[src/rtl/vending_machine_multi_if.sv]
// ---------------------------------------------------------------------------
// vending_machine_multi_if
//   Bundle of front-end, dispenser and coin-hopper signals for the
//   multi-product vending controller.
//
//   Front-end inputs (driven by the coin acceptor / keypad / service port):
//     coin_valid, coin_type      coin present and its denomination
//     select_valid, select_id    purchase request
//     cancel                     refund request
//     restock_valid/_id/_count   add units to one product's stock
//   Controller outputs (all registered inside the controller):
//     coin_accept, coin_reject   one-cycle coin verdict
//     dispense_valid/_id         one-cycle dispense command
//     vend_fail, fail_code       one-cycle refusal with reason
//     change_valid, change_coin  one change coin per pulse
//     busy                       refund in progress
//     balance                    current credit
//     stock_empty                per-product sold-out flags
//
//   Modports:
//     master : the front end / environment side
//     slave  : the controller side
// ---------------------------------------------------------------------------
interface vending_machine_multi_if #(
  parameter int NUM_PRODUCTS = 4,
  parameter int SEL_W        = 2,
  parameter int PRICE_W      = 8,
  parameter int STOCK_W      = 4
);
  // front-end -> controller
  logic                    coin_valid;
  logic [1:0]              coin_type;
  logic                    select_valid;
  logic [SEL_W-1:0]        select_id;
  logic                    cancel;
  logic                    restock_valid;
  logic [SEL_W-1:0]        restock_id;
  logic [STOCK_W-1:0]      restock_count;

  // controller -> dispenser / hopper / display
  logic                    coin_accept;
  logic                    coin_reject;
  logic                    dispense_valid;
  logic [SEL_W-1:0]        dispense_id;
  logic                    vend_fail;
  logic [1:0]              fail_code;
  logic                    change_valid;
  logic [1:0]              change_coin;
  logic                    busy;
  logic [PRICE_W-1:0]      balance;
  logic [NUM_PRODUCTS-1:0] stock_empty;

  modport master (
    output coin_valid, coin_type, select_valid, select_id, cancel,
           restock_valid, restock_id, restock_count,
    input  coin_accept, coin_reject, dispense_valid, dispense_id,
           vend_fail, fail_code, change_valid, change_coin, busy,
           balance, stock_empty
  );

  modport slave (
    input  coin_valid, coin_type, select_valid, select_id, cancel,
           restock_valid, restock_id, restock_count,
    output coin_accept, coin_reject, dispense_valid, dispense_id,
           vend_fail, fail_code, change_valid, change_coin, busy,
           balance, stock_empty
  );
endinterface

[src/rtl/vending_machine_multi.sv]
// ---------------------------------------------------------------------------
// vending_machine_multi
//   Multi-product vending controller. Tracks credit, per-product stock and
//   prices, dispenses on a successful selection and pays change back one
//   coin per cycle (largest of 20/10/5 first). Supports runtime restocking,
//   a credit ceiling, and an inactivity timeout that refunds idle credit.
//
//   Ports:
//     clk  : rising-edge clock
//     rst  : synchronous active-high reset
//     bus  : vending_machine_multi_if.slave (see interface header for the
//            individual signals)
//
//   Coin / change encoding: 00 = 5, 01 = 10, 10 = 20, 11 = invalid.
//   Fail codes: 01 sold out, 10 insufficient funds, 11 invalid id.
//
//   All outputs are registers; every pulse appears on the edge after the
//   inputs that caused it were sampled.
// ---------------------------------------------------------------------------
module vending_machine_multi #(
  parameter int                                NUM_PRODUCTS   = 4,
  parameter int                                SEL_W          = 2,
  parameter int                                PRICE_W        = 8,
  parameter logic [NUM_PRODUCTS*PRICE_W-1:0]   PRICES         = {8'd35, 8'd20, 8'd10, 8'd5},
  parameter int                                STOCK_W        = 4,
  parameter int                                INIT_STOCK     = 4,
  parameter int                                MAX_BALANCE    = 100,
  parameter int                                TIMEOUT_CYCLES = 1000
) (
  input  logic                   clk,
  input  logic                   rst,
  vending_machine_multi_if.slave bus
);

  localparam int                 SUM_W      = PRICE_W + 1;
  localparam int                 TMR_W      = $clog2(TIMEOUT_CYCLES + 1);
  localparam logic [SUM_W-1:0]   MAX_BAL_S  = SUM_W'(MAX_BALANCE);
  localparam logic [TMR_W-1:0]   TMR_LAST   = TMR_W'(TIMEOUT_CYCLES - 1);
  localparam logic [STOCK_W-1:0] STOCK_INIT = STOCK_W'(INIT_STOCK);

  typedef enum logic {
    S_IDLE   = 1'b0,
    S_CHANGE = 1'b1
  } state_t;

  // -------------------------------------------------------------------------
  // State and registered outputs
  // -------------------------------------------------------------------------
  state_t                               state_q, state_d;
  logic [PRICE_W-1:0]                   balance_q, balance_d;
  logic [TMR_W-1:0]                     timer_q, timer_d;
  logic [NUM_PRODUCTS-1:0][STOCK_W-1:0] stock_q, stock_d;
  logic [NUM_PRODUCTS-1:0]              stock_empty_q, stock_empty_d;

  logic                                 coin_accept_q, coin_accept_d;
  logic                                 coin_reject_q, coin_reject_d;
  logic                                 dispense_valid_q, dispense_valid_d;
  logic [SEL_W-1:0]                     dispense_id_q, dispense_id_d;
  logic                                 vend_fail_q, vend_fail_d;
  logic [1:0]                           fail_code_q, fail_code_d;
  logic                                 change_valid_q, change_valid_d;
  logic [1:0]                           change_coin_q, change_coin_d;
  logic                                 busy_q, busy_d;

  // -------------------------------------------------------------------------
  // Price table unpacked from the parameter vector
  // -------------------------------------------------------------------------
  logic [NUM_PRODUCTS-1:0][PRICE_W-1:0] price_tbl;

  for (genvar gi = 0; gi < NUM_PRODUCTS; gi++) begin : g_price
    assign price_tbl[gi] = PRICES[gi*PRICE_W +: PRICE_W];
  end

  // -------------------------------------------------------------------------
  // Selected-product lookup. An id at or above NUM_PRODUCTS matches no
  // entry, which is how the invalid-id case is detected.
  // -------------------------------------------------------------------------
  logic               sel_in_range;
  logic [PRICE_W-1:0] sel_price;
  logic [STOCK_W-1:0] sel_stock;

  always_comb begin
    sel_in_range = 1'b0;
    sel_price    = '0;
    sel_stock    = '0;
    for (int i = 0; i < NUM_PRODUCTS; i++) begin
      if (bus.select_id == SEL_W'(i)) begin
        sel_in_range = 1'b1;
        sel_price    = price_tbl[i];
        sel_stock    = stock_q[i];
      end
    end
  end

  // -------------------------------------------------------------------------
  // Coin decode and credit check (one extra bit so the ceiling compare
  // cannot be fooled by wrap-around)
  // -------------------------------------------------------------------------
  logic             coin_ok;
  logic [SUM_W-1:0] coin_val;
  logic [SUM_W-1:0] coin_sum;
  logic             coin_fits;

  always_comb begin
    coin_ok  = 1'b1;
    coin_val = '0;
    case (bus.coin_type)
      2'b00:   coin_val = SUM_W'(5);
      2'b01:   coin_val = SUM_W'(10);
      2'b10:   coin_val = SUM_W'(20);
      default: coin_ok  = 1'b0;
    endcase
  end

  assign coin_sum  = {1'b0, balance_q} + coin_val;
  assign coin_fits = coin_ok && (coin_sum <= MAX_BAL_S);

  // -------------------------------------------------------------------------
  // Next-state logic
  // -------------------------------------------------------------------------
  always_comb begin
    state_d          = state_q;
    balance_d        = balance_q;
    timer_d          = timer_q;
    coin_accept_d    = 1'b0;
    coin_reject_d    = 1'b0;
    dispense_valid_d = 1'b0;
    dispense_id_d    = '0;
    vend_fail_d      = 1'b0;
    fail_code_d      = 2'b00;
    change_valid_d   = 1'b0;
    change_coin_d    = 2'b00;

    case (state_q)
      S_IDLE: begin
        if (bus.cancel) begin
          // A coin presented together with a cancel is handed back.
          timer_d       = '0;
          coin_reject_d = bus.coin_valid;
          if (balance_q != '0) begin
            state_d = S_CHANGE;
          end
        end else if (bus.select_valid) begin
          timer_d       = '0;
          coin_reject_d = bus.coin_valid;
          if (!sel_in_range) begin
            vend_fail_d = 1'b1;
            fail_code_d = 2'b11;
          end else if (sel_stock == '0) begin
            vend_fail_d = 1'b1;
            fail_code_d = 2'b01;
          end else if (balance_q < sel_price) begin
            vend_fail_d = 1'b1;
            fail_code_d = 2'b10;
          end else begin
            dispense_valid_d = 1'b1;
            dispense_id_d    = bus.select_id;
            balance_d        = balance_q - sel_price;
            // One vend per session: any leftover credit is paid out.
            if (balance_q != sel_price) begin
              state_d = S_CHANGE;
            end
          end
        end else begin
          if (bus.coin_valid) begin
            if (coin_fits) begin
              coin_accept_d = 1'b1;
              balance_d     = coin_sum[PRICE_W-1:0];
            end else begin
              coin_reject_d = 1'b1;
            end
          end

          // Inactivity timer: only runs while credit is held untouched.
          if ((bus.coin_valid && coin_fits) || (balance_q == '0)) begin
            timer_d = '0;
          end else if (timer_q == TMR_LAST) begin
            timer_d = '0;
            state_d = S_CHANGE;
          end else begin
            timer_d = timer_q + TMR_W'(1);
          end
        end
      end

      S_CHANGE: begin
        timer_d       = '0;
        coin_reject_d = bus.coin_valid;
        if (balance_q >= PRICE_W'(20)) begin
          change_valid_d = 1'b1;
          change_coin_d  = 2'b10;
          balance_d      = balance_q - PRICE_W'(20);
        end else if (balance_q >= PRICE_W'(10)) begin
          change_valid_d = 1'b1;
          change_coin_d  = 2'b01;
          balance_d      = balance_q - PRICE_W'(10);
        end else if (balance_q >= PRICE_W'(5)) begin
          change_valid_d = 1'b1;
          change_coin_d  = 2'b00;
          balance_d      = balance_q - PRICE_W'(5);
        end else begin
          // Credit that no coin can represent is dropped rather than
          // leaving the machine stuck in the refund state.
          balance_d = '0;
        end
        if (balance_d == '0) begin
          state_d = S_IDLE;
        end
      end

      default: state_d = S_IDLE;
    endcase

    busy_d = (state_d == S_CHANGE);
  end

  // -------------------------------------------------------------------------
  // Per-product stock update. Vend decrement and restock add are combined
  // before saturation so a same-cycle vend and restock of one product
  // yields sat(stock - 1 + count). An out-of-range restock_id matches no
  // product and is therefore ignored.
  // -------------------------------------------------------------------------
  for (genvar gi = 0; gi < NUM_PRODUCTS; gi++) begin : g_stock
    logic               vend_hit;
    logic               restock_hit;
    logic [STOCK_W-1:0] stock_base;
    logic [STOCK_W:0]   stock_sum;

    assign vend_hit    = dispense_valid_d && (bus.select_id == SEL_W'(gi));
    assign restock_hit = bus.restock_valid && (bus.restock_id == SEL_W'(gi));
    // A vend only happens when stock is nonzero, so this never underflows.
    assign stock_base  = stock_q[gi] - STOCK_W'(vend_hit);
    assign stock_sum   = {1'b0, stock_base}
                       + (restock_hit ? {1'b0, bus.restock_count} : {(STOCK_W+1){1'b0}});
    assign stock_d[gi] = stock_sum[STOCK_W] ? {STOCK_W{1'b1}} : stock_sum[STOCK_W-1:0];
    assign stock_empty_d[gi] = (stock_d[gi] == '0);
  end

  // -------------------------------------------------------------------------
  // Registers
  // -------------------------------------------------------------------------
  always_ff @(posedge clk) begin
    if (rst) begin
      state_q          <= S_IDLE;
      balance_q        <= '0;
      timer_q          <= '0;
      stock_q          <= {NUM_PRODUCTS{STOCK_INIT}};
      stock_empty_q    <= '0;
      coin_accept_q    <= 1'b0;
      coin_reject_q    <= 1'b0;
      dispense_valid_q <= 1'b0;
      dispense_id_q    <= '0;
      vend_fail_q      <= 1'b0;
      fail_code_q      <= 2'b00;
      change_valid_q   <= 1'b0;
      change_coin_q    <= 2'b00;
      busy_q           <= 1'b0;
    end else begin
      state_q          <= state_d;
      balance_q        <= balance_d;
      timer_q          <= timer_d;
      stock_q          <= stock_d;
      stock_empty_q    <= stock_empty_d;
      coin_accept_q    <= coin_accept_d;
      coin_reject_q    <= coin_reject_d;
      dispense_valid_q <= dispense_valid_d;
      dispense_id_q    <= dispense_id_d;
      vend_fail_q      <= vend_fail_d;
      fail_code_q      <= fail_code_d;
      change_valid_q   <= change_valid_d;
      change_coin_q    <= change_coin_d;
      busy_q           <= busy_d;
    end
  end

  // -------------------------------------------------------------------------
  // Output drive
  // -------------------------------------------------------------------------
  assign bus.coin_accept    = coin_accept_q;
  assign bus.coin_reject    = coin_reject_q;
  assign bus.dispense_valid = dispense_valid_q;
  assign bus.dispense_id    = dispense_id_q;
  assign bus.vend_fail      = vend_fail_q;
  assign bus.fail_code      = fail_code_q;
  assign bus.change_valid   = change_valid_q;
  assign bus.change_coin    = change_coin_q;
  assign bus.busy           = busy_q;
  assign bus.balance        = balance_q;
  assign bus.stock_empty    = stock_empty_q;

endmodule

[src/flat_wrapper.sv]
// flat-port wrapper written by rule: the top's interface ports become plain ports
module vending_machine_multi_flat 
#(
  parameter int                                NUM_PRODUCTS   = 4,
  parameter int                                SEL_W          = 2,
  parameter int                                PRICE_W        = 8,
  parameter logic [NUM_PRODUCTS*PRICE_W-1:0]   PRICES         = {8'd35, 8'd20, 8'd10, 8'd5},
  parameter int                                STOCK_W        = 4,
  parameter int                                INIT_STOCK     = 4,
  parameter int                                MAX_BALANCE    = 100,
  parameter int                                TIMEOUT_CYCLES = 1000
)
  (clk, rst, bus_coin_valid, bus_coin_type, bus_select_valid, bus_select_id, bus_cancel, bus_restock_valid, bus_restock_id, bus_restock_count, bus_coin_accept, bus_coin_reject, bus_dispense_valid, bus_dispense_id, bus_vend_fail, bus_fail_code, bus_change_valid, bus_change_coin, bus_busy, bus_balance, bus_stock_empty);
  vending_machine_multi_if #(.NUM_PRODUCTS(NUM_PRODUCTS), .SEL_W(SEL_W), .PRICE_W(PRICE_W), .STOCK_W(STOCK_W)) bus_i ();
  input  logic clk;
  input  logic rst;
  input wire logic [$bits(bus_i.coin_valid)-1:0] bus_coin_valid;
  input wire logic [$bits(bus_i.coin_type)-1:0] bus_coin_type;
  input wire logic [$bits(bus_i.select_valid)-1:0] bus_select_valid;
  input wire logic [$bits(bus_i.select_id)-1:0] bus_select_id;
  input wire logic [$bits(bus_i.cancel)-1:0] bus_cancel;
  input wire logic [$bits(bus_i.restock_valid)-1:0] bus_restock_valid;
  input wire logic [$bits(bus_i.restock_id)-1:0] bus_restock_id;
  input wire logic [$bits(bus_i.restock_count)-1:0] bus_restock_count;
  output wire logic [$bits(bus_i.coin_accept)-1:0] bus_coin_accept;
  output wire logic [$bits(bus_i.coin_reject)-1:0] bus_coin_reject;
  output wire logic [$bits(bus_i.dispense_valid)-1:0] bus_dispense_valid;
  output wire logic [$bits(bus_i.dispense_id)-1:0] bus_dispense_id;
  output wire logic [$bits(bus_i.vend_fail)-1:0] bus_vend_fail;
  output wire logic [$bits(bus_i.fail_code)-1:0] bus_fail_code;
  output wire logic [$bits(bus_i.change_valid)-1:0] bus_change_valid;
  output wire logic [$bits(bus_i.change_coin)-1:0] bus_change_coin;
  output wire logic [$bits(bus_i.busy)-1:0] bus_busy;
  output wire logic [$bits(bus_i.balance)-1:0] bus_balance;
  output wire logic [$bits(bus_i.stock_empty)-1:0] bus_stock_empty;
  assign bus_i.coin_valid = bus_coin_valid;
  assign bus_i.coin_type = bus_coin_type;
  assign bus_i.select_valid = bus_select_valid;
  assign bus_i.select_id = bus_select_id;
  assign bus_i.cancel = bus_cancel;
  assign bus_i.restock_valid = bus_restock_valid;
  assign bus_i.restock_id = bus_restock_id;
  assign bus_i.restock_count = bus_restock_count;
  assign bus_coin_accept = bus_i.coin_accept;
  assign bus_coin_reject = bus_i.coin_reject;
  assign bus_dispense_valid = bus_i.dispense_valid;
  assign bus_dispense_id = bus_i.dispense_id;
  assign bus_vend_fail = bus_i.vend_fail;
  assign bus_fail_code = bus_i.fail_code;
  assign bus_change_valid = bus_i.change_valid;
  assign bus_change_coin = bus_i.change_coin;
  assign bus_busy = bus_i.busy;
  assign bus_balance = bus_i.balance;
  assign bus_stock_empty = bus_i.stock_empty;
  vending_machine_multi #(.NUM_PRODUCTS(NUM_PRODUCTS), .SEL_W(SEL_W), .PRICE_W(PRICE_W), .PRICES(PRICES), .STOCK_W(STOCK_W), .INIT_STOCK(INIT_STOCK), .MAX_BALANCE(MAX_BALANCE), .TIMEOUT_CYCLES(TIMEOUT_CYCLES)) u_core (.clk(clk), .rst(rst), .bus(bus_i));
endmodule
[config.mk]
export PLATFORM = asap7
export DESIGN_NAME = vending_machine_multi_flat
export DESIGN_NICKNAME = d
export VERILOG_FILES = /design/src/rtl/vending_machine_multi_if.sv /design/src/rtl/vending_machine_multi.sv /design/src/flat_wrapper.sv
export SDC_FILE = /design/constraint.sdc
export NUM_CORES = 1
export LEC_CHECK = 0
export BUFFER_PORTS_ARGS = -buffer_cell BUFx2_ASAP7_75t_R
export CAP_MARGIN = 20
export CELL_PAD_IN_SITES_DETAIL_PLACEMENT = 1
export CELL_PAD_IN_SITES_GLOBAL_PLACEMENT = 2
export CORE_AREA = 1 1 15.3 12
export CORNER = TC
export DETAILED_ROUTE_END_ITERATION = 8
export DIE_AREA = 0 0 16.3 13
export PLACE_DENSITY = 0.91
export SKIP_CTS_REPAIR_TIMING = 1
export SLEW_MARGIN = 20
export SYNTH_ARGS = -nofsm -noshare
export SYNTH_HDL_FRONTEND = slang
export SYNTH_SLANG_ARGS = --single-unit
[constraint.sdc]
# times in ps, capacitances in fF
create_clock -name clk -period 565 [get_ports clk]
set_input_delay 56.5 -clock clk [delete_from_list [all_inputs] [get_ports clk]]
set_output_delay 56.5 -clock clk [all_outputs]
set_load 10 [all_outputs]
; ---- Yosys cells after proc, flatten, opt, wreduce, memory -nomap -nowiden
; Index checks and enable logic that the tools add are counted.
[totals]
register_bits = 50
out_inout_bits = 24
wordCells = 158
[op_classes]
add_sub_neg = 14
n_lt_le_gt_ge = 5
n_eq_ne = 16
n_mux = 73
bitwise = 4
n_reduce_logical = 29
[op_table]
columns = op, count
row1 = two-way mux 8 bit, 11
row2 = two-way mux 4 bit, 13
row3 = two-way mux 10 bit, 4
row4 = two-way mux 1 bit, 33
row5 = adder 4 x 5 -> 5 bit, 4
row6 = zero test 4 bit, 5
row7 = one-hot mux 10 bit (2 select lines), 1
row8 = zero test 8 bit, 2
row9 = one-hot mux 8 bit (2 select lines), 1
row10 = subtractor 4 x 1 -> 4 bit, 4
row11 = one-hot mux 5 bit (3 select lines), 1
row12 = "adder 10 x 1 -> 10 bit, second input constant", 1
row13 = "equality test 10 bit, second input constant", 1
row14 = "equality test 2 bit, second input constant", 5
row15 = logical AND 1 bit, 10
row16 = adder 8 x 5 -> 9 bit, 1
row17 = "less-or-equal comparator 9 x 7 -> 1 bit, second input constant", 1
row18 = "!= test 3 bit, second input constant", 3
row19 = ">= comparator 8 x 3 -> 1 bit, second input constant", 1
row20 = ">= comparator 8 x 4 -> 1 bit, second input constant", 1
row21 = ">= comparator 8 x 5 -> 1 bit, second input constant", 1
row22 = less-than comparator 8 x 6 -> 1 bit, 1
row23 = two-way mux 2 bit, 4
row24 = != test 8 x 6 -> 1 bit, 1
row25 = 21 further kinds, 31

; ---- Logic depth before layout (Yosys ltp)
; Gate-level depths: netlist of run 1.
[depth]
ltp_word = 17
depth_mapped = 16
mapped_depth_nobuf = 15

; ---- Worst setup path after synthesis of run 1
; OpenSTA, ideal clock, no wires.
[synth_path]
kind = reg-to-reg
start = register u_core.balance_q[0], in the netlist u_core.bus.balance[0]
end = register u_core.stock_q[0] (netlist bit)
t_arrival_ps = 521.1
required_ps = 546.7
setup_slack_ps = 25.6
stages_incl_launch_ff = 16
synth_period_minus_slack_ps = 539.4
cell_sequence = DFFHQNx1 -> INVx1 -> NAND2x1 -> OA221x2 -> OAI21x1 -> AND4x1 -> XNOR2x2 -> NAND2x1 -> FAx1 -> INVx1 -> OR5x1 -> AND2x2 -> AO221x1 -> AO221x1 -> NAND2x1 -> OA21x2
[synth_via]
elab_chain_len = 11
[synth_lines]
columns = element, line
row1 = from (decl), vending_machine_multi.sv:50  ; logic [PRICE_W-1:0] balance_q, balance_d;
row2 = from (signal assigned), vending_machine_multi.sv:260  ; balance_q <= balance_d;
row3 = less-than comparator 8 x 6 -> 1 bit, vending_machine_multi.sv:152  ; end else if (balance_q < sel_price) begin
row4 = two-way mux 1 bit, vending_machine_multi.sv:152
row5 = two-way mux 1 bit, vending_machine_multi.sv:149  ; end else if (sel_stock == '0) begin
row6 = two-way mux 1 bit, vending_machine_multi.sv:146  ; if (!sel_in_range) begin
row7 = two-way mux 1 bit, vending_machine_multi.sv:143  ; end else if (bus.select_valid) begin
row8 = two-way mux 1 bit, vending_machine_multi.sv:136  ; if (bus.cancel) begin
row9 = two-way mux 1 bit, vending_machine_multi.sv:134  ; case (state_q)
row10 = logical AND 1 bit, vending_machine_multi.sv:229  ; assign vend_hit = dispense_valid_d && (bus.select_id == SEL_W'(gi));
row11 = subtractor 4 x 1 -> 4 bit, vending_machine_multi.sv:232  ; assign stock_base = stock_q[gi] - STOCK_W'(vend_hit);
row12 = adder 4 x 5 -> 5 bit, vending_machine_multi.sv:234  ; + (restock_hit ? {1'b0, bus.restock_count} : {(STOCK_W+1){1'b0}});
row13 = two-way mux 4 bit, vending_machine_multi.sv:235  ; assign stock_d[gi] = stock_sum[STOCK_W] ? {STOCK_W{1'b1}} : stock_sum[STOCK_W-1:0];
row14 = to (signal assigned), vending_machine_multi.sv:247  ; stock_q <= {NUM_PRODUCTS{STOCK_INIT}};
row15 = to (signal assigned), vending_machine_multi.sv:262  ; stock_q <= stock_d;
row16 = to (decl), vending_machine_multi.sv:52  ; logic [NUM_PRODUCTS-1:0][STOCK_W-1:0] stock_q, stock_d;
; No other way between the ends.
; A chain may end at the register's enable or synchronous reset.

; ---- Worst setup path after layout of run 1
[layout_path]
start = register u_core.balance_q[1], in the netlist u_core.bus.balance[1]
end = register u_core.stock_q[0] (netlist bit)
; The elaborated chain is that of the path after synthesis.

==> out/metrics.cfg, run 1 <==
[outcome]
run_status = complete, no violations

[drt]
drt_iter0_markers = 128
vias_per_cell = 7.29
ant_nets = 0
first_pass_iters = 4
m2Wirelength_um = 591
wl_um = 1350
routedWlPerCell_um = 2.19
route.detailed.drc = 0
wl_m4_um = 118
num_vias = 4483
m3_length_um = 607

[sta]
setup_viol = 0
fmax_mhz = 1870
period_minus_slack_ps = 535
worst_pin_slew_ps = 119
finalCritPeriodShare_pct = 94.7
fin_tns_setup_ps = 0
drv_slew = 0
setup_ws_ps = 29.8
hold_violations = 0
relSlewSlack_pct = 62.9
skew_ps = 5.61
rsz0062_at_grt = no

[clocking]
clkSlewWorstSetupHoldPaths_ps = 32
cts.sinks = 50
cts_tree = built
cts_buffer_depth = 2
htreeDepth = 2
cts_buffers = 5
clock_latency_ps = 61
ctsRootBufferMaster = BUFx4

[power]
comb_power_share_pct = 61.5
ir_worst_vdd_uv = 2220
pwr_density_cell_nw_per_um2 = 8700
power.leakage_nw = 57.8
power.net_switching_uw = 244
seq_power_share_pct = 24.9
power.internal_uw = 319
p_sw_share_pct = 43.3
clockPowerShare_pct = 13.6

[floorplan]
chipHeight_um = 13
core_area_sq_um = 154
num_io_pins = 40
die_area_sq_um = 212
die_w_um = 16.3
rows = 40
start_util_pct = 38.0

[worst_setup_path]
critical_path.cell_chain = AND2x2, OR4x1, OA221x2, OAI21x1, AND4x1, XNOR2x2, NAND2x1, FAx1, INVx1, OR5x1, AND2x2, AO221x1, AO221x1, NAND2x1, OA21x2
arrival_ps = 585
crit_fanout = 6
critPathMaxStageDelay_ps = 69
rr_worst_depth = 15
slowest_stage = DFFHQNx1
crit_required_ps = 615
cp-start-kind = flop
worstSetupPathType = reg -> reg
endpoint_kind = flop

[placed_design]
detailedPlacementHpwl_um = 1090
place_ws_ps = -6.77
io_buffers = 39
place_congestion = 0.578

[grt]
grt_usage_pct = 7.82
grt_pass1_vias = 4249
grt_max_degree = 21
grt_pass1_wl_um = 2140
grt-ovfl-total = 0

[logic_synthesis]
syn_area_sq_um = 58.6
syn_nets = 522
synth_cells = 494
synth.avg_cell_area_sq_um = 0.119
ys_seq_area_share_pct = 24.9
yosysWarnings = 1
synth_seq_cells = 50
async_reset_ff_share_pct = 0
synth_flop_cell = DFFHQNx1
ys_types = 41

[worst_hold_path]
hold_depth = 2
hold_class = in -> reg

[cells_and_area]
drive_gt1_share_pct = 38.1
final_nets = 562
synthToLayoutAreaGrowth_pct = 10.4
antennaDiodeCount = 0

[job]
max-cap-violations = 0

## per-layer routing
metal / global-route usage, % / vias to the layer above / part of all wire (%)
M7: 0 / - / 0
M1: - / 1745 / -
M3: 14.6 / 225 / 45
M4: 1.88 / 30 / 8.8
M6: 0 / 0 / 0
M2: 20.2 / 2483 / 44
M5: 1.40 / 0 / 2.1
## state kept, by name (all words and copies together), names as in the netlist, 2 cells and up
name	flops
u_core.bus.balance	8
u_core.bus.stock_empty	4
u_core.bus.change_coin	2
u_core.timer_q	10
u_core.bus.fail_code	2
u_core.bus.dispense_id	2
u_core.stock_q	16
## final cells by class
cell class,count,area (sq um)
tap,80,2.33
multi-input combinational,364,39.6
clock inverter,1,0.117
sequential,50,14.6
fill,1037,89.3
inverter,56,2.52
timing repair buffer,57,4.42
clock buffer,7,1.06
## worst max-delay path: cells and delay by family, from the launching register on
kind | cells | cell delay (ps)
XOR/XNOR | 1 | 31
flip-flops | 1 | 69
adder cells (fa/ha/maj) | 1 | 21
buffers and inverters | 1 | 25
AO/OA/AOI/OAI | 5 | 149
AND/OR/NAND/NOR | 7 | 225
## synthesized netlist by cell type (3+ instances only)
cell type  count  area share [%]
AND2x2        43             6.4
AND3x1        40             6.0
AND4x1        16             2.8
AND5x1         4            0.80
AO21x1        24             3.6
AO221x1        8             2.0
AOI211x1       4             1.2
AOI21x1        9             1.8
BUFx2         18             2.2
BUFx3          5            0.75
DFFHQNx1      50              25
FAx1          12             4.2
INVx1         53             4.0
NAND2x1       48             7.2
NOR2x1        20             3.0
NOR3x1         3            0.82
OA211x2       22             4.4
OA21x2        21             3.7
OAI21x1        4            0.80
OR2x2         11             1.6
OR3x1         19             2.8
OR4x1          8             1.4
XNOR2x2       26             7.1
XOR2x2         4             1.1
## power groups by stage
stage,Clock (mW),Sequential (mW),Combinational (mW)
2_1_floorplan,0,0.138,0.301
3_3_place_gp,0,0.144,0.339
3_5_place_dp,0,0.145,0.342
4_1_cts,0.0767,0.140,0.343
5_1_grt,0.0794,0.141,0.359
6_report,0.0763,0.140,0.346
## final timing paths
kind	startpoint	end	slack (ps)
max	u_core.bus.balance[1]	u_core.stock_q[0]	30
min	bus_coin_valid	u_core.bus.coin_reject	8
max reg2reg	u_core.bus.balance[1]	u_core.stock_q[0]	30
min reg2reg	u_core.timer_q[2]	u_core.timer_q[2]	65
## layout by cell type, fill, tap and decap left out, types with 3 or more instances in the layout
cell	count
AND2x2	43
AND3x1	40
AND4x1	16
AND5x1	4
AO21x1	24
AO221x1	8
AOI211x1	4
AOI21x1	9
BUFx2	39
BUFx3	18
BUFx4	5
DFFHQNx1	50
FAx1	12
INVx1	53
NAND2x1	48
NOR2x1	20
NOR3x1	3
OA211x2	22
OA21x2	21
OAI21x1	4
OR2x2	11
OR3x1	19
OR4x1	8
XNOR2x2	26
XOR2x2	4
## kinds of logic (layout without fill, tap and decap cells)
kind of cell / Yosys count / count (layout) / synth area share, %
AOI/OAI and AO/OA: 102 / 102 / 20.4
xor gates and xnor gates: 31 / 31 / 8.51
adders and majority gates: 13 / 13 / 4.41
buffers and inverters: 80 / 121 / 7.49
DFF: 50 / 50 / 24.9
and+or+nand+nor: 218 / 218 / 34.3
## stage by stage
step                      hold slack (ps)  util (%)  instance area (sq um)  total power [mW]  std cells
after floorplan                      59.1         -                   58.6             0.439        494
after global placement               65.7      41.2                   63.4             0.483        606
after detailed placement             66.5      41.2                   63.4             0.487        606
after CTS                            7.34      41.9                   64.6             0.560        614
after global routing                 6.25      42.0                   64.6             0.580        615
final                                7.99      42.0                   64.6             0.563        615
Note: power is estimated with default switching activity, not from simulation.
==> run 2, diff against run 1 <==
==> constraint.sdc (replaced) <==
# times in ps, capacitances in fF
create_clock -name clk -period 565 [get_ports clk]
set_input_delay 169.5 -clock clk [delete_from_list [all_inputs] [get_ports clk]]
set_output_delay 169.5 -clock clk [all_outputs]
set_load 10 [all_outputs]
==> run 2 against run 1 <==
Clock power is essentially flat. Critical endpoint is now u_core.bus.stock_empty[3]. Die area unchanged. Routed wire length rose by 2.7%. Critical path type is now in -> reg. Largest power group unchanged. Core utilization grew 2.5 points. Clock skew decreased by 0.23 ps.
==> out/metrics.cfg, run 2 (same netlist as run 1, synthesis figures left out) <==
[worst_setup_path]
worstReg2RegEnd = u_core.bus.stock_empty[3]
rr_worst_depth = 15  ; unchanged
cp-start-kind = input pin
worstSetupPathType = in -> reg
reg2reg_from = u_core.bus.balance[1]
arrival_ps = 599  ; +14 ps
crit_start = bus_select_id[0]
endpoint_kind = flop
crit_fanout = 10  ; +4
crit_required_ps = 613  ; -2 ps
reg2reg_slack_ps = 59  ; +29 ps

[sta]
setup_ws_ps = 13.9  ; -15.9 ps
period_minus_slack_ps = 551  ; +15.9 ps
relSlewSlack_pct = 73.2  ; +10 points
worst_pin_slew_ps = 85.6  ; -33.1 ps
hold_violations = 0  ; unchanged
skew_ps = 5.39  ; -0.226 ps
finalCritPeriodShare_pct = 97.5  ; +2.8 points
setup_viol = 0  ; unchanged
drv_slew = 0  ; unchanged
fin_tns_setup_ps = 0  ; unchanged
fmax_mhz = 1810  ; -2.9%
rsz0062_at_grt = no

[drt]
routedWlPerCell_um = 2.11  ; -3.4%
num_vias = 4640  ; +3.5%
wl_um = 1380  ; +2.7%
first_pass_iters = 4  ; unchanged
drt_iter0_markers = 104  ; -19%
vias_per_cell = 7.09  ; -2.7%
route.detailed.drc = 0  ; unchanged
ant_nets = 0  ; unchanged

[power]
pwr_density_cell_nw_per_um2 = 8530  ; -2.0%
power.leakage_nw = 64.1  ; +11%
ir_worst_vdd_uv = 2100  ; -5.4%

[cells_and_area]
drive_gt1_share_pct = 42.7  ; +4.6 points
final_common_cell = BUFx3
largest_reg_flops = 16  ; unchanged
fin_util_pct = 44.5  ; +2.5 points
synthToLayoutAreaGrowth_pct = 16.9
fin_cells = 654  ; +6.3%
final_cell_mix = 52 x BUFx3, 51 x INVx1, 50 x DFFHQNx1
fillCellCount = 1043  ; +0.58%
antennaDiodeCount = 0  ; unchanged
final_nets = 601  ; +6.9%
fin_area_sq_um = 68.5  ; +6.0%
regMostFlops = u_core.stock_q

[grt]
grt_usage_pct = 8.19  ; +0.37 points
grt_pass1_vias = 4567  ; +7.5%
grt_pass1_wl_um = 2240  ; +4.8%
grt-ovfl-total = 0  ; unchanged
grt_max_degree = 19  ; -9.5%

[clocking]
cts.sinks = 50  ; unchanged
clkSlewWorstSetupHoldPaths_ps = 30  ; -2 ps
cts_buffer_depth = 2  ; unchanged
clock_latency_ps = 63  ; about the same
cts_tree = built
ctsRootBufferMaster = BUFx4
htreeDepth = 2  ; unchanged
cts_buffers = 5  ; unchanged

[job]
max-cap-violations = 0  ; unchanged

[placed_design]
place_congestion = 0.560  ; -3.1%
place_ws_ps = -57.5  ; -50.8 ps
placedCellCount = 645  ; +6.4%
placed_area_sq_um = 67.2  ; +6.0%
io_buffers = 39  ; unchanged
detailedPlacementHpwl_um = 1100  ; +1.2%

[floorplan]
rows = 40  ; unchanged
die_area_sq_um = 212  ; unchanged
chipHeight_um = 13  ; unchanged
start_util_pct = 38.0  ; unchanged
num_io_pins = 40  ; unchanged
die_w_um = 16.3  ; unchanged
core_area_sq_um = 154  ; unchanged

[worst_hold_path]
hold_end = u_core.timer_q[2]
hold_class = reg -> reg
hp-start = u_core.timer_q[2]
hold_depth = 2  ; unchanged

[outcome]
run_status = complete, no violations

run 2: cell count changes in the layout (fill, tap and decap cells not counted), sizes merged:
| cell | delta |
|---|---|
| BUF | +39 |
run 2: cell type report:
type / count / area [sq um] / area share [%]
Tap cell: 80 / 2.33 / 3.41
Multi-Input combinational cell: 364 / 39.6 / 57.8
Inverter: 56 / 2.70 / 3.94
Sequential cell: 50 / 14.6 / 21.3
Timing Repair Buffer: 96 / 8.09 / 11.8
Clock buffer: 7 / 1.06 / 1.55
Clock inverter: 1 / 0.117 / 0.170
run 2: critical path, stage by stage:
cell      delay (ps)
BUFx2             22
BUFx6f            23
OA211x2           33
AOI211x1          21
NOR2x1            20
OAI21x1           13
BUFx3             30
BUFx3             34
AND2x2            25
XNOR2x2           37
NAND2x1           17
FAx1              19
INVx1             21
FAx1              53
NOR2x1            23
AND4x1            34
run 2: where the power goes:
| part | switching (mW) | internal [mW] |
|---|---|---|
| clock | 0.0380 | 0.0382 |
| combinational | 0.195 | 0.173 |
| sequential | 0.0157 | 0.125 |
| total | 0.248 | 0.336 |
run 2: how the worst max path moves through the flow:
stage                                      endpoint  cells past startpoint
after detailed placement          u_core.stock_q[0]                     17
after global placement            u_core.stock_q[1]                     17
after floorplan                   u_core.stock_q[1]                     16
after global routing      u_core.bus.stock_empty[0]                     18
final                     u_core.bus.stock_empty[3]                     16
after CTS                 u_core.bus.stock_empty[0]                     18
run 2: stage by stage:
stage | hold WS, ps | total power, mW
after global routing | 68.0 | 0.604
after floorplan | 64.4 | 0.440
after CTS | 66.2 | 0.585
final | 65.9 | 0.584
after detailed placement | 66.9 | 0.511
after global placement | 65.6 | 0.507
run 2: per-layer routing:
| metal | vias to the layer above | track usage [%] | part of all wire (%) | wire (um) |
|---|---|---|---|---|
| M1 | 1823 | - | - | - |
| M5 | 0 | 1.82 | 2.2 | 31 |
| M7 | - | 0 | 0 | 0 |
| M4 | 28 | 1.92 | 7.3 | 101 |
| M6 | 0 | 0 | 0 | 0 |
| M3 | 196 | 16.0 | 47 | 647 |
| M2 | 2593 | 20.1 | 44 | 602 |
==> run 3, diff against run 2 <==
--- a/config.mk
+++ b/config.mk
@@ -14,6 +14,7 @@
 export DETAILED_ROUTE_END_ITERATION = 8
 export DIE_AREA = 0 0 16.3 13
 export PLACE_DENSITY = 0.91
+export RECOVER_POWER = 100
 export SKIP_CTS_REPAIR_TIMING = 1
 export SLEW_MARGIN = 20
 export SYNTH_ARGS = -nofsm -noshare
==> run 3 against run 2 <==
Routed wire length grew 0.36%. Critical path type unchanged. Clock-buffer cell count unchanged. Worst setup slack got worse by 0.73 ps. Global-route usage stayed put. Highest routed layer unchanged.
==> out/metrics.cfg, run 3 (same netlist as run 1, synthesis figures left out) <==
[sta]
fin_tns_setup_ps = 0  ; unchanged
finalCritPeriodShare_pct = 97.7  ; +0.13 points
worst_pin_slew_ps = 96.6  ; +11.0 ps
rsz0062_at_grt = no
setup_ws_ps = 13.1  ; -0.727 ps
relSlewSlack_pct = 69.8  ; -3.4 points
fmax_mhz = 1810  ; -0.13%
setup_viol = 0  ; unchanged
hold_violations = 0  ; unchanged
skew_ps = 5.45  ; +0.0631 ps
period_minus_slack_ps = 552  ; +0.727 ps
drv_slew = 0  ; unchanged

[clocking]
cts_buffers = 5  ; unchanged
htreeDepth = 2  ; unchanged
cts.sinks = 50  ; unchanged
ctsRootBufferMaster = BUFx4
clock_latency_ps = 62  ; about the same
clkSlewWorstSetupHoldPaths_ps = 30  ; about the same
cts_buffer_depth = 2  ; unchanged
cts_tree = built

[cells_and_area]
final_nets = 601  ; unchanged
final_cell_mix = 53 x INVx1, 53 x BUFx2, 50 x DFFHQNx1
drive_gt1_share_pct = 42.3  ; -0.35 points
regMostFlops = u_core.stock_q
synthToLayoutAreaGrowth_pct = 16.3
largest_reg_flops = 16  ; unchanged
antennaDiodeCount = 0  ; unchanged
fin_cells = 654  ; unchanged
fillCellCount = 1050  ; +0.67%

[drt]
wl_um = 1390  ; +0.36%
route.detailed.drc = 0  ; unchanged
vias_per_cell = 7.13  ; +0.50%
first_pass_iters = 4  ; unchanged
routedWlPerCell_um = 2.12  ; +0.36%
num_vias = 4663  ; +0.50%
m3_length_um = 647  ; unchanged
m2Wirelength_um = 614  ; +2.0%
wl_m4_um = 93  ; -7.9%
ant_nets = 0  ; unchanged
drt_iter0_markers = 121  ; +16%

[placed_design]
place_congestion = 0.560  ; unchanged
detailedPlacementHpwl_um = 1100  ; unchanged
placedCellCount = 645  ; unchanged
place_ws_ps = -57.5  ; unchanged
io_buffers = 39  ; unchanged

[floorplan]
num_io_pins = 40  ; unchanged
start_util_pct = 38.0  ; unchanged
die_area_sq_um = 212  ; unchanged
chipHeight_um = 13  ; unchanged
die_w_um = 16.3  ; unchanged
rows = 40  ; unchanged
core_area_sq_um = 154  ; unchanged

[power]
seq_power_share_pct = 24.3  ; +0.2 points
power.leakage_nw = 63.1  ; -1.6%
comb_power_share_pct = 62.6  ; -0.3 points
ir_worst_vdd_uv = 2040  ; -3.1%
power.net_switching_uw = 247  ; -0.57%
clockPowerShare_pct = 13.2  ; +0.2 points
power.internal_uw = 331  ; -1.4%
pwr_density_cell_nw_per_um2 = 8490  ; -0.51%
p_sw_share_pct = 42.7  ; +0.21 points

[outcome]
run_status = complete, no violations

[job]
max-cap-violations = 0  ; unchanged

[worst_setup_path]
cp-start-kind = input pin
reg2reg_slack_ps = 39  ; -20 ps
critical_path.cell_chain = BUFx2, BUFx6f, OA211x2, AOI211x1, NOR2x1, OAI21x1, BUFx3, BUFx2, AND2x2, XNOR2x2, AND2x2, FAx1, FAx1, NOR2x1, AND4x1
path_buf_inv = 4  ; -1
endpoint_kind = flop
critPathMaxStageDelay_ps = 61  ; +8 ps
worstSetupPathType = in -> reg
slowest_stage = FAx1
arrival_ps = 599  ; about the same
crit_fanout = 10  ; unchanged
crit_family = simple AND/OR/NAND/NOR gates
crit_required_ps = 612  ; about the same

[grt]
grt_pass1_wl_um = 2240  ; unchanged
grt_pass1_vias = 4567  ; unchanged
grt-ovfl-total = 0  ; unchanged
grt_usage_pct = 8.19  ; unchanged
grt_max_degree = 19  ; unchanged

[worst_hold_path]
hold_class = reg -> reg

[run 3: cell type report]
type / instances / area, sq um / area share (%)
inverter: 56 / 2.64 / 3.87
clock inverter: 1 / 0.117 / 0.171
tap: 80 / 2.33 / 3.42
timing repair buffer: 96 / 7.83 / 11.5
multi-input combinational: 364 / 39.6 / 58.1
sequential: 50 / 14.6 / 21.4
clock buffer: 7 / 1.06 / 1.56
[run 3: worst register-to-register path, delay by kind of cell (launching register included)]
family	cells	stage delay, ps
buffers and inverters	4	138
and+or+nand+nor	4	103
adders and majority gates	2	94
AOI/OAI and AO/OA	3	83
DFF	1	58
xor gates and xnor gates	1	36
[run 3: final timing paths]
| check | from | to | cells after the start |
|---|---|---|---|
| worst max-delay path | bus_select_id[0] | u_core.bus.stock_empty[2] | 15 |
| worst min-delay path | u_core.timer_q[2] | u_core.timer_q[2] | 2 |
| worst max register to register | u_core.bus.balance[1] | u_core.bus.stock_empty[2] | 14 |
| worst min register to register | u_core.timer_q[2] | u_core.timer_q[2] | 2 |
[run 3: stage by stage]
stage	power, mW	cell area [sq um]	hold WS, ps	util (%)
after floorplan	0.440	59.2	64.4	-
after global placement	0.507	67.2	65.6	43.6
after detailed placement	0.511	67.2	66.9	43.6
after CTS	0.585	68.4	66.2	44.4
after global routing	0.598	68.1	68.0	44.2
final	0.578	68.1	65.9	44.2
[run 3: per-layer routing]
layer	GRT usage (%)	vias up	part of all wire, %
M1	-	1823	-
M2	20.1	2619	44
M3	16.0	191	47
M4	1.92	30	6.7
M5	1.82	0	2.3
M6	0	0	0
M7	0	-	0
[run 3: power by group through the flow]
stage | sequential (mW) | clock, mW | combinational, mW
2_1_floorplan | 0.138 | 0 | 0.302
3_3_place_gp | 0.145 | 0 | 0.362
3_5_place_dp | 0.146 | 0 | 0.366
4_1_cts | 0.141 | 0.0774 | 0.367
5_1_grt | 0.141 | 0.0803 | 0.376
6_report | 0.140 | 0.0761 | 0.362
